### src/rtl/tdc_readout.sv
// tdc_readout - read-side walker for the TDC response RAM.
//
// Walks RAM addresses 0..T-1 once per accepted start, turns each N-bit
// carry-chain snapshot into a hit count (popcount) and flags snapshots that
// are not LSB-contiguous thermometer codes. Results leave on a valid/ready
// stream. Single clock domain shared with the RAM read port.
//
// Ports:
//   clock, reset      readout clock, asynchronous active-high reset
//   start             one-cycle pass request, honoured only when idle
//   busy              high while a pass is in progress (not in its done cycle)
//   done              one-cycle pulse after the last result is accepted
//   rd_addr, rd_data  RAM read port; data valid RD_LATENCY cycles after addr
//   out_valid/ready   result handshake
//   out_idx           snapshot index of the presented result
//   out_count         number of ones in the snapshot (0..N)
//   out_bubble        snapshot is not of the form 0..01..1
//
// Optional build macro TDC_READOUT_MINMAX_EN adds min_count / max_count,
// the minimum and maximum out_count seen over the current pass.
module tdc_readout #(
  parameter int N          = 16,
  parameter int T          = 8,
  parameter int RD_LATENCY = 1
) (
  input  logic                     clock,
  input  logic                     reset,
  input  logic                     start,
  output logic                     busy,
  output logic                     done,
  output logic [$clog2(T)-1:0]     rd_addr,
  input  logic [N-1:0]             rd_data,
  output logic                     out_valid,
  input  logic                     out_ready,
  output logic [$clog2(T)-1:0]     out_idx,
  output logic [$clog2(N+1)-1:0]   out_count,
  output logic                     out_bubble
`ifdef TDC_READOUT_MINMAX_EN
  ,
  output logic [$clog2(N+1)-1:0]   min_count,
  output logic [$clog2(N+1)-1:0]   max_count
`endif
);

  localparam int AW = $clog2(T);
  localparam int CW = $clog2(N+1);
  localparam logic [AW-1:0] IDX_LAST  = AW'(T - 1);
  localparam logic [1:0]    WAIT_LAST = 2'(RD_LATENCY - 1);
  localparam logic [N-1:0]  ONE_N     = N'(1);

  typedef enum logic [1:0] {S_IDLE, S_WAIT, S_PRESENT, S_DONE} state_t;

  state_t     state;
  state_t     state_n;
  logic [1:0] wcnt;
  logic       wait_last;

  function automatic logic [CW-1:0] popcount(input logic [N-1:0] w);
    logic [CW-1:0] c;
    c = '0;
    for (int i = 0; i < N; i++) begin
      c = c + CW'(w[i]);
    end
    return c;
  endfunction

  // A clean thermometer code plus one is a power of two (or wraps to zero),
  // so ANDing with the original clears every bit only for clean codes.
  function automatic logic is_bubbled(input logic [N-1:0] w);
    return (w & (w + ONE_N)) != '0;
  endfunction

  assign wait_last = (wcnt == WAIT_LAST);

  always_ff @(posedge clock or posedge reset) begin
    if (reset) begin
      state <= S_IDLE;
    end else begin
      state <= state_n;
    end
  end

  always_comb begin
    state_n   = state;
    busy      = 1'b0;
    done      = 1'b0;
    out_valid = 1'b0;
    case (state)
      S_IDLE: begin
        if (start) state_n = S_WAIT;
      end
      S_WAIT: begin
        busy = 1'b1;
        if (wait_last) state_n = S_PRESENT;
      end
      S_PRESENT: begin
        busy      = 1'b1;
        out_valid = 1'b1;
        if (out_ready) state_n = (out_idx == IDX_LAST) ? S_DONE : S_WAIT;
      end
      S_DONE: begin
        done    = 1'b1;
        state_n = S_IDLE;
      end
      default: state_n = S_IDLE;
    endcase
  end

  // Address walk and capture stage: rd_data is registered in the last WAIT
  // cycle and the converted result stays frozen throughout PRESENT.
  always_ff @(posedge clock or posedge reset) begin
    if (reset) begin
      rd_addr    <= '0;
      wcnt       <= '0;
      out_idx    <= '0;
      out_count  <= '0;
      out_bubble <= 1'b0;
    end else begin
      case (state)
        S_IDLE: begin
          if (start) begin
            rd_addr <= '0;
            wcnt    <= '0;
          end
        end
        S_WAIT: begin
          if (wait_last) begin
            wcnt       <= '0;
            out_idx    <= rd_addr;
            out_count  <= popcount(rd_data);
            out_bubble <= is_bubbled(rd_data);
          end else begin
            wcnt <= wcnt + 2'd1;
          end
        end
        S_PRESENT: begin
          if (out_ready && (out_idx != IDX_LAST)) rd_addr <= rd_addr + AW'(1);
        end
        S_DONE: begin
          rd_addr <= '0;
        end
        default: ;
      endcase
    end
  end

`ifdef TDC_READOUT_MINMAX_EN
  always_ff @(posedge clock or posedge reset) begin
    if (reset) begin
      min_count <= CW'(N);
      max_count <= '0;
    end else if ((state == S_IDLE) && start) begin
      min_count <= CW'(N);
      max_count <= '0;
    end else if ((state == S_PRESENT) && out_ready) begin
      if (out_count < min_count) min_count <= out_count;
      if (out_count > max_count) max_count <= out_count;
    end
  end
`else
  // No pass statistics in this build; the host derives them from the stream.
`endif

endmodule

### config.mk
export PLATFORM = asap7
export DESIGN_NAME = tdc_readout
export DESIGN_NICKNAME = d
export VERILOG_FILES = /design/src/rtl/tdc_readout.sv
export SDC_FILE = /design/constraint.sdc
export NUM_CORES = 1
export LEC_CHECK = 0
export BUFFER_PORTS_ARGS = -buffer_cell BUFx2_ASAP7_75t_R
export CAP_MARGIN = 0
export CORE_ASPECT_RATIO = 1.25
export CORE_UTILIZATION = 50
export CORNER = TC
export CTS_CLUSTER_DIAMETER = 20
export DETAILED_ROUTE_END_ITERATION = 16
export PLACE_DENSITY = 0.87
export REMOVE_ABC_BUFFERS = 1
export SLEW_MARGIN = 20
export SYNTH_ARGS = -nofsm -noshare
export SYNTH_HDL_FRONTEND = slang
export SYNTH_SLANG_ARGS = --single-unit
### constraint.sdc
# times in ps, capacitances in fF
create_clock -name clock -period 1000 [get_ports clock]
set_input_delay 50 -clock clock [delete_from_list [all_inputs] [get_ports clock]]
set_output_delay 50 -clock clock [all_outputs]
set_load 2 [all_outputs]
# Yosys cells after proc, flatten, opt, wreduce, memory -nomap -nowiden
# Cells that the tools add are included.
# op_classes
add_sub_neg	18
eq_ne	9
mux	14
n_bitwise	1
reduce_logical	11
# op_table
op	n
5-bit by 1-bit adder with 5-bit output	11
16-bit by 1-bit adder with 16-bit output, second input constant	1
16-bit AND	1
16-bit nonzero test	1
2-bit 2-to-1 mux	6
3-bit case mux with 3 select lines	1
2-bit inequality test, second input constant	4
2-bit case mux with 4 select lines	1
3-bit 2-to-1 mux	2
3-bit AND reduction	2
4-bit by 1-bit adder with 5-bit output	1
3-bit by 1-bit adder with 4-bit output	1
2-bit == test, second input constant	2
2-bit zero test	2
2-bit case mux with 2 select lines	1
2-bit AND reduction	2
2-bit by 1-bit adder with 3-bit output	1
3-bit by 1-bit adder with 3-bit output, second input constant	1
3-bit == test, second input constant	1
1-bit 2-to-1 mux	3
3-bit inequality test, second input constant	1
3-bit nonzero test	1
1-bit by 1-bit adder with 2-bit output	1
2-bit by 1-bit adder with 2-bit output, second input constant	1
4 further kinds	4
# word_totals
register_bits	16
inputBits	20
out_inout_bits	15
elab_cells	59

# Depth between registers and ports, before layout
# Gate-level depths: netlist of run 1.
# depth
word_depth	15
mapped_depth	14
ltp_nobuf	14

# Worst setup path before layout of run 1
# No wires, ideal clock.
# synth_timing
kind	input to register
startpoint	input rd_data[1]
endpoint	register out_count[2]
setup_time_ps	19.2
t_arrival_ps	507.6
t_required_ps	980.8
path_slack_ps	473.2
path_stages	12
n_path_buf	0
cell_sequence	FAx1 FAx1 INVx1 FAx1 INVx1 FAx1 NAND2x1 INVx1 FAx1 XOR2x2 XNOR2x2 AO21x1
# synth_via
elab_chain_cells	15
# synth_rtl
element	line_no	source
from (decl)	32	input logic [N-1:0] rd_data,
1-bit by 1-bit adder with 2-bit output	62	c = c + CW'(w[i]);
2-bit by 1-bit adder with 3-bit output	62	
3-bit by 1-bit adder with 4-bit output	62	
4-bit by 1-bit adder with 5-bit output	62	
5-bit by 1-bit adder with 5-bit output (11 in series)	62	
to (signal assigned)	130	out_count <= popcount(rd_data);
to (decl)	36	output logic [$clog2(N+1)-1:0] out_count,
# Every way passes these cells.
# A chain may end at the register's enable or synchronous reset.

# Worst setup path after layout of run 1
# Same ends and word-level chain as after synthesis.

==> results_dict.tcl, run 1 <==
set metrics [dict create \
    outcome "finished, final reports clean" \
    dp.final_hpwl_um 280 \
    syn_area_per_cell_um2 0.129 \
    drt_iter0_drc 25 \
    cts_root_buf "BUFx2" \
    grt_pass1_vias 1321 \
    path_class "input pin to flip-flop" \
    drive_gt1_frac 0.381 \
    worst_path_most_repeated_cell "FAx1" \
    crit_family "adder cells" \
    busiest_layer "M3" \
    port_buffers 34 \
    critical_path_required_ps 1026 \
    nets 224 \
    clkPwrFrac 0.093 \
    drc 0 \
    clock_sinks 16 \
    grt_max_degree 17 \
    sw_frac_of_total 0.423 \
    m4_usage 0.0190 \
    maxSlewViolCount 0 \
    tightest_slew_ps 143 \
    crit_chain "BUFx2, FAx1, FAx1, INVx1, FAx1, INVx1, FAx1, NAND2x1, INVx1, FAx1, XOR2x2, XNOR2x2, AO21x1" \
    gr-total-overflow 0 \
    hold_class "input pin to flip-flop" \
    wire_per_inst_um 1.29 \
    switchingPower_mw 0.0557 \
    syn_area_um2 18.7 \
    period_minus_slack_ps 542 \
    hold_viol_final 0 \
    power_frac_seq 0.284 \
    slowest_delay_ps 90 \
    grt_use_total 0.0614 \
    cts_tree "built" \
    wirelength_um 314 \
    via_per_inst 5.40 \
    yosysSeqAreaShare 0.324 \
    layout_commonest_cell "BUFx2" \
    io_pins 35 \
    num_rows 25 \
    clk_latency_ps 43 \
    ant_nets 0 \
    htree_num_levels 1 \
    core_area_um2 36.5 \
    fmax_mhz 1850 \
    worstSetupStartpointType "input pin" \
    arrival_ps 568 \
    cellPowerDensity_mw_per_mm2 5690 \
    synth_seq_cells 16 \
    p_comb_frac 0.623 \
    min_period_over_period 0.542 \
    mostFrequentLayoutCells "37 x BUFx2, 36 x INVx1, 16 x DFFASRHQNx1, 16 x TIEHIx1, 12 x OA21x2" \
    use_m3 0.138 \
    p_int_mw 0.0759 \
    async_flop_share 1.00 \
    critPathMaxFanout 5 \
    fin_tns_setup_ps 0 \
    clkTransAtPathRegs_ps 28 \
    rsz0062_at_grt "false" \
    post-cts-setup-buffers 0 \
    area_growth_pct 23.7 \
    gp_congestion 0.561 \
    start_util 0.513 \
    p_leak_nw 14.7 \
    globalRoutem2Util 0.115 \
    grt_pass1_wl_um 535 \
    cts_resized 0 \
    ys_warn_count 1 \
    cap_violations 0 \
    critPathBufInv 4 \
    worst_setup_path_end_kind "flip-flop" \
    nFillCells 195 \
    first_pass_iters 3 \
    critPathSlowestCell "FAx1" \
    ys_types 30 \
    yosys_most_used_dff "DFFASRHQNx1" \
    cts_buffers 3 \
    dieArea_um2 66.0 \
    hold_buffers 0 \
    netlist_instances 145 \
    skew_ps 3.05 \
    diodes 0 \
    hold_ws_ps 25.6 \
    num_vias 1317 \
    vdd_drop_max_v 0.00215 \
    die_h_um 8.84 \
    clock_path_buffers 2 \
    setup_violations 0 \
    die_x_um 7.47 \
    slew_headroom 0.552 \
]
[layout make-up]
| cell class | count | area (um^2) | area share |
|---|---|---|---|
| multi-input cells | 87 | 10.4 | 0.448 |
| well taps | 50 | 1.46 | 0.0631 |
| repair buffers | 34 | 2.48 | 0.107 |
| flip-flops and latches | 16 | 6.07 | 0.262 |
| inverters | 37 | 1.66 | 0.0719 |
| clock buffers | 4 | 0.394 | 0.0170 |
| tie cells | 16 | 0.700 | 0.0303 |
[worst register-to-register path: cells and delay by family, from the launching register on]
kind                   cells  stage delay, ps
DFF                        1             104
and+or+nand+nor            1              66
AOI/OAI and AO/OA          3             111
buffers and inverters      1              19
[routing by layer]
layer  vias up  routed length [um]
M5           0                  11
M4          12                  27
M2         716                 106
M1         522                   -
M7           -                   0
M3          67                 169
M6           0                   0
[Yosys cell counts (2+ instances only)]
library cell	count	area, um^2
AO221x1	3	0.437
AOI21x1	3	0.350
XOR2x2	3	0.481
OR3x1	2	0.175
OAI22x1	2	0.292
OR2x2	4	0.350
NOR2x1	4	0.350
BUFx2	2	0.146
INVx1	36	1.57
OR4x1	6	0.612
OAI21x1	3	0.350
AO21x1	4	0.350
AND3x1	4	0.350
NAND2x1	9	0.787
FAx1	9	1.84
AND2x2	6	0.525
XNOR2x2	4	0.642
MAJx2	2	0.262
OA211x2	2	0.233
OA21x2	12	1.22
DFFASRHQNx1	16	6.07
[sequential cells by signal, indices dropped and copies added (netlist names)]
name	count
out_bubble	1
out_count	5
out_idx	3
rd_addr	3
state	2
wcnt	2
[kinds of logic (layout without fill, tap and decap cells)]
kind of cell	after synthesis	count (layout)	share of synthesized area
DFF	16	16	0.324
adders and majority gates	11	11	0.112
buffers and inverters	41	75	0.119
and+or+nand+nor	38	38	0.190
other	1	16	0.00234
AOI/OAI and AO/OA	31	31	0.192
xor gates and xnor gates	7	7	0.0601
[power by group through the flow]
stage | Sequential [mW] | Combinational (mW) | Clock, mW
after CTS | 0.0375 | 0.0826 | 0.0124
after floorplan | 0.0370 | 0.0672 | 0
final | 0.0374 | 0.0819 | 0.0123
after global routing | 0.0381 | 0.0862 | 0.0128
after global placement | 0.0379 | 0.0812 | 0
after detailed placement | 0.0381 | 0.0824 | 0
[through the flow]
step / total power [mW] / setup slack [ps] / util / cell area (um^2) / std cells
2_1_floorplan: 0.104 / 472 / - / 18.8 / 156
4_1_cts: 0.133 / 456 / 0.634 / 23.1 / 244
6_report: 0.132 / 458 / 0.634 / 23.1 / 244
5_1_grt: 0.137 / 431 / 0.634 / 23.1 / 244
3_3_place_gp: 0.119 / 424 / 0.624 / 22.7 / 240
3_5_place_dp: 0.121 / 407 / 0.624 / 22.7 / 240
[path summary, 6_finish.rpt]
path                                                from                        to  slack [ps]  depth (start not counted)
worst max-delay path                          rd_data[1]  out_count[2]$_DFFE_PP0P_         458                         13
min in group asynchronous                          reset  out_count[1]$_DFFE_PP0P_          33                          2
worst min register to register  out_count[4]$_DFFE_PP0P_  out_count[4]$_DFFE_PP0P_          58                          1
worst max register to register      state[0]$_DFFE_PP0P_  out_count[3]$_DFFE_PP0P_         684                          5
max in group asynchronous                          reset    out_idx[2]$_DFFE_PP0P_         940                          2
worst min-delay path                           out_ready      state[0]$_DFFE_PP0P_          26                          2
Note: power is estimated with default switching activity, not from simulation.
==> inputs of run 2 (changes only) <==
--- a/config.mk
+++ b/config.mk
@@ -5,14 +5,15 @@
 export SDC_FILE = /design/constraint.sdc
 export NUM_CORES = 1
 export LEC_CHECK = 0
+export ABC_AREA = 1
 export BUFFER_PORTS_ARGS = -buffer_cell BUFx2_ASAP7_75t_R
 export CAP_MARGIN = 0
 export CORE_ASPECT_RATIO = 1.25
-export CORE_UTILIZATION = 50
+export CORE_UTILIZATION = 49
 export CORNER = TC
 export CTS_CLUSTER_DIAMETER = 20
 export DETAILED_ROUTE_END_ITERATION = 16
-export PLACE_DENSITY = 0.87
+export PLACE_DENSITY = 0.88
 export REMOVE_ABC_BUFFERS = 1
 export SLEW_MARGIN = 20
 export SYNTH_ARGS = -nofsm -noshare
==> constraint.sdc (replaced) <==
# times in ps, capacitances in fF
create_clock -name clock -period 470 [get_ports clock]
set_input_delay 23.5 -clock clock [delete_from_list [all_inputs] [get_ports clock]]
set_output_delay 23.5 -clock clock [all_outputs]
set_load 2 [all_outputs]
==> results_dict.tcl, run 2 <==
set metrics [dict create \
    dp.final_hpwl_um 301 \
    core_area_um2 39.8 \
    num_rows 26 \
    min_period_over_period 0.965 \
    largest_reg_flops 5 \
    wire_per_inst_um 1.24 \
    drive_gt1_frac 0.366 \
    arrival_ps 479 \
    yosys_most_used_dff "DFFASRHQNx1" \
    nets 258 \
    regMostFlops "out_count" \
    reg2reg_from "state[1]$_DFFE_PP0P_" \
    fin_tns_setup_ps 0 \
    synth_top_area_frac 0.305 \
    diodes 0 \
    synth_seq_cells 16 \
    wirelength_um 346 \
    tightest_slew_ps 135 \
    fmax_mhz 2210 \
    syn_area_per_cell_um2 0.124 \
    period_minus_slack_ps 453 \
    critical_path_required_ps 496 \
    path_class "input pin to flip-flop" \
    yosysSeqAreaShare 0.305 \
    critPathMaxFanout 4 \
    grt_use_total 0.0655 \
    skew_ps 3.67 \
    ys_types 32 \
    synth_simple_gate_area_frac 0.254 \
    synth-adder-area-share 0.0989 \
    hold_class "input pin to async pin" \
    cap_violations 0 \
    slew_headroom 0.577 \
    num_vias 1471 \
    ys_top_cells_by_count "38 x INVx1, 18 x NOR2x1, 16 x DFFASRHQNx1, 16 x NAND2x1" \
    gp_congestion 0.530 \
    netlist_instances 160 \
    clock_sinks 16 \
    clk_latency_ps 44 \
    maxSlewViolCount 0 \
    synth_compound_area_frac 0.163 \
    outcome "finished, final reports clean" \
    async_flop_share 1.00 \
    hold_buffers 0 \
    synthTopCellsByArea "DFFASRHQNx1 30%, FAx1 9.2%, INVx1 8.4%" \
    synth_comb_area_leader "simple AND/OR/NAND/NOR gates" \
    gr-total-overflow 0 \
    syn_area_um2 19.9 \
    setup_violations 0 \
    drc 0 \
    first_pass_iters 2 \
    htree_num_levels 1 \
    via_per_inst 5.27 \
    placed_area_um2 25.4 \
    reg.largest.list "out_count: 5 flops, out_idx: 3 flops, rd_addr: 3 flops" \
    grt_pass1_wl_um 604 \
    clock_path_buffers 2 \
    synth_top_area_cell "DFFASRHQNx1" \
    setup_slack_ps 16.7 \
    drt_iter0_drc 33 \
    postLayoutCellArea_um2 26.1 \
    grt_pass1_vias 1486 \
    cts_buffers 3 \
    clkTransAtPathRegs_ps 27 \
    hold_viol_final 0 \
    synth-xor-area-share 0.0733 \
    cts_tree "built" \
    setup.worst_path.start "rd_data[5]" \
    ant_nets 0 \
    mostFrequentLayoutCells "37 x INVx1, 37 x BUFx2, 18 x NOR2x1" \
    io_pins 35 \
    worst_setup_path_end_kind "flip-flop" \
    area_growth_pct 31.0 \
    dieArea_um2 70.3 \
    die_x_um 7.70 \
    cts_root_buf "BUFx2" \
    utilization 0.655 \
    ys_warn_count 1 \
    synth.most_common_cell "INVx1" \
    start_util 0.500 \
    worstSetupStartpointType "input pin" \
    grt_max_degree 17 \
    p_leak_nw 17.0 \
    die_h_um 9.13 \
    cellPowerDensity_mw_per_mm2 10500 \
    hold_ws_ps 5.81 \
    vdd_drop_max_v 0.00597 \
    place_ws_ps -44.3 \
    port_buffers 34 \
]
-- run 2: cell type report --
cell class | instances | area, um^2
fillers | 219 | 13.7
multi-input cells | 100 | 11.7
flip-flops and latches | 16 | 6.07
repair buffers | 50 | 3.88
inverters | 42 | 1.95
well taps | 52 | 1.52
tie cells | 16 | 0.700
clock buffers | 3 | 0.219
-- run 2: per-stage QoR --
stage	power [mW]	instances
final	0.274	279
after global routing	0.287	279
after CTS	0.268	274
after detailed placement	0.249	271
after global placement	0.247	271
after floorplan	0.213	174
-- run 2: logic make-up (layout without fill, tap and decap cells) --
| logic type | Yosys count | in the layout |
|---|---|---|
| compound gates | 30 | 30 |
| xor+xnor | 9 | 9 |
| fa+ha+maj | 10 | 10 |
| buf+inv | 43 | 95 |
| flops | 16 | 16 |
| other cells | 1 | 16 |
| simple gates | 51 | 51 |
-- run 2: worst max-delay path, stage by stage --
cell	delay, ps
BUFx2	15
INVx1	12
FAx1	68
INVx1	19
FAx1	48
INVx1	20
FAx1	54
INVx1	19
FAx1	66
NAND2x1	27
INVx1	16
FAx1	55
NOR2x1	16
AO21x1	17
-- run 2: power breakdown --
part	internal, mW	switching, mW
clock	0.00665	0.0120
sequential	0.0520	0.0128
combinational	0.0854	0.106
-- run 2: layer usage --
layer	wire, um	track usage	up-vias
M5	14	0.0283	0
M1	-	-	582
M2	108	0.117	809
M7	0	0	-
M6	0	0	0
M3	189	0.143	67
M4	33	0.0267	13
-- run 2: what timing repair did --
item                                    CTS  global route
gates resized for setup                   0             1
endpoints found under the hold margin     0             0
setup buffers                             0             5
endpoints found under the setup margin    0             2
-- run 2: worst paths after layout --
kind                                            endpoint  slack, ps  cells after the start
worst max register to register  out_count[3]$_DFFE_PP0P_        193                      8
worst max-delay path            out_count[1]$_DFFE_PP0P_         17                     14
worst min-delay path                state[1]$_DFFE_PP0P_          6                      2
min in group clock                  state[0]$_DFFE_PP0P_         19                      3
max in group asynchronous         out_idx[2]$_DFFE_PP0P_        434                      2
worst min register to register  out_count[4]$_DFFE_PP0P_         58                      1
==> inputs of run 3 (changes only) <==
--- a/config.mk
+++ b/config.mk
@@ -9,13 +9,14 @@
 export BUFFER_PORTS_ARGS = -buffer_cell BUFx2_ASAP7_75t_R
 export CAP_MARGIN = 0
 export CORE_ASPECT_RATIO = 1.25
+export CORE_MARGIN = 1
 export CORE_UTILIZATION = 49
 export CORNER = TC
 export CTS_CLUSTER_DIAMETER = 20
 export DETAILED_ROUTE_END_ITERATION = 16
+export GPL_TIMING_DRIVEN = 0
 export PLACE_DENSITY = 0.88
 export REMOVE_ABC_BUFFERS = 1
-export SLEW_MARGIN = 20
 export SYNTH_ARGS = -nofsm -noshare
 export SYNTH_HDL_FRONTEND = slang
 export SYNTH_SLANG_ARGS = --single-unit
==> results_dict.tcl, run 3 (synthesis gave the netlist of run 2 again) <==
set metrics [dict create \
    period_minus_slack_ps 444 \
    hold_viol_final 0 \
    path_class "input pin to flip-flop" \
    drive_gt1_frac 0.350 \
    die_h_um 9.13 \
    reg.largest.list "out_count: 5 flops, out_idx: 3 flops, rd_addr: 3 flops" \
    ant_nets 0 \
    setup_slack_ps 26.4 \
    multiInputGateArea_um2 11.7 \
    arrival_ps 470 \
    tightest_slew_ps 133 \
    grt_max_degree 17 \
    regMostFlops "out_count" \
    critPathMaxFanout 3 \
    slowest_delay_ps 71 \
    setup_violations 0 \
    slew_headroom 0.584 \
    cts_tree "built" \
    skew_ps 3.02 \
    start_util 0.500 \
    cts_buffers 3 \
    cellPowerDensity_mw_per_mm2 10500 \
    hold_buffers 0 \
    postLayoutCellArea_um2 25.5 \
    die_x_um 7.70 \
    gp_congestion 0.510 \
    drt_iter0_drc 29 \
    dieArea_um2 70.3 \
    seqCellArea_um2 6.07 \
    p_leak_nw 16.4 \
    nets 251 \
    r2r_slack_ps 193 \
    cap_violations 0 \
    nFillCells 228 \
    hold_class "input pin to async pin" \
    grt_pass1_wl_um 583 \
    outcome "finished, final reports clean" \
    htree_num_levels 1 \
    via_per_inst 5.19 \
    critPathSlowestCell "FAx1" \
    critical_path_required_ps 497 \
    io_pins 35 \
    maxSlewViolCount 0 \
    area_growth_pct 28.1 \
    min_period_over_period 0.944 \
    critPathBufInv 6 \
    num_vias 1413 \
    clk_latency_ps 43 \
    cts_root_buf "BUFx2" \
    clock_path_buffers 2 \
    port_buffers 34 \
    hold_ws_ps 6.03 \
    num_rows 26 \
    grt_use_total 0.0614 \
    clkTransAtPathRegs_ps 27 \
    mostFrequentLayoutCells "36 x INVx1, 35 x BUFx2, 18 x NOR2x1" \
    vdd_drop_max_v 0.00551 \
    placed_area_um2 24.4 \
    largest_reg_flops 5 \
    worstSetupStartpointType "input pin" \
    first_pass_iters 3 \
    wirelength_um 338 \
    grt_pass1_vias 1400 \
    place_ws_ps -82.3 \
    dp.final_hpwl_um 291 \
    fin_tns_setup_ps 0 \
    crit_chain "BUFx2, INVx1, FAx1, INVx1, FAx1, INVx1, FAx1, INVx1, FAx1, NAND2x1, INVx1, FAx1, NOR2x1, AO21x1" \
    wire_per_inst_um 1.24 \
    fmax_mhz 2250 \
    drc 0 \
    core_area_um2 39.8 \
    diodes 0 \
    clock_sinks 16 \
    worst_setup_path_end_kind "flip-flop" \
    layout_commonest_cell "INVx1" \
    gr-total-overflow 0 \
    crit_family "adder cells" \
]
[run 3: changes by cell type in the layout (fill, tap and decap cells not counted)]
cell	change
BUFx2	-2
BUFx3	-5
INVx1	-1
INVx2	+1
[run 3: final timing paths]
| path | cells past startpoint | to | from |
|---|---|---|---|
| min in group clock | 3 | state[0]$_DFFE_PP0P_ | out_ready |
| setup / recovery | 14 | out_count[1]$_DFFE_PP0P_ | rd_data[9] |
| max in group asynchronous | 2 | out_bubble$_DFFE_PP0P_ | reset |
| setup reg to reg | 8 | out_count[3]$_DFFE_PP0P_ | state[1]$_DFFE_PP0P_ |
| hold reg to reg | 1 | out_count[4]$_DFFE_PP0P_ | out_count[4]$_DFFE_PP0P_ |
| hold / removal | 2 | wcnt[1]$_DFFE_PP0P_ | reset |
[run 3: repair_timing]
action,4_1_cts,5_1_grt
resized for setup,0,4
setup endpoints to repair,4,2
pin swaps,4,10
setup buffers,4,5
endpoints found under the hold margin,0,0
gates cloned,0,0
[run 3: metrics by stage]
step                      utilization  cells  power, mW
after global placement          0.614    260      0.241
after detailed placement        0.614    260      0.244
after CTS                       0.628    267      0.266
after floorplan                     -    174      0.213
after global routing            0.641    272      0.280
final                           0.641    272      0.268
[run 3: area by class of cell]
type,instances,area share
multi-input cells,100,0.460
flip-flops and latches,16,0.238
repair buffers,43,0.129
inverters,42,0.0772
well taps,52,0.0595
tie cells,16,0.0274
clock buffers,3,0.00858
[run 3: power breakdown]
part | total, mW | leakage (nW) | switching (mW) | internal (mW)
sequential | 0.0646 | 2.60 | 0.0126 | 0.0520
clock | 0.0189 | 0.205 | 0.0122 | 0.00666
combinational | 0.185 | 13.6 | 0.104 | 0.0802
[run 3: metal layers]
metal  global-route usage  wire length (um)  share of wire  vias to the layer above
M1                      -                 -              -                      569
M2                  0.114               105           0.31                      771
M3                  0.136               192           0.57                       61
M4                 0.0284                32          0.095                       12
M5                 0.0173                 8          0.024                        0
M6                      0                 0              0                        0
M7                      0                 0              0                        -
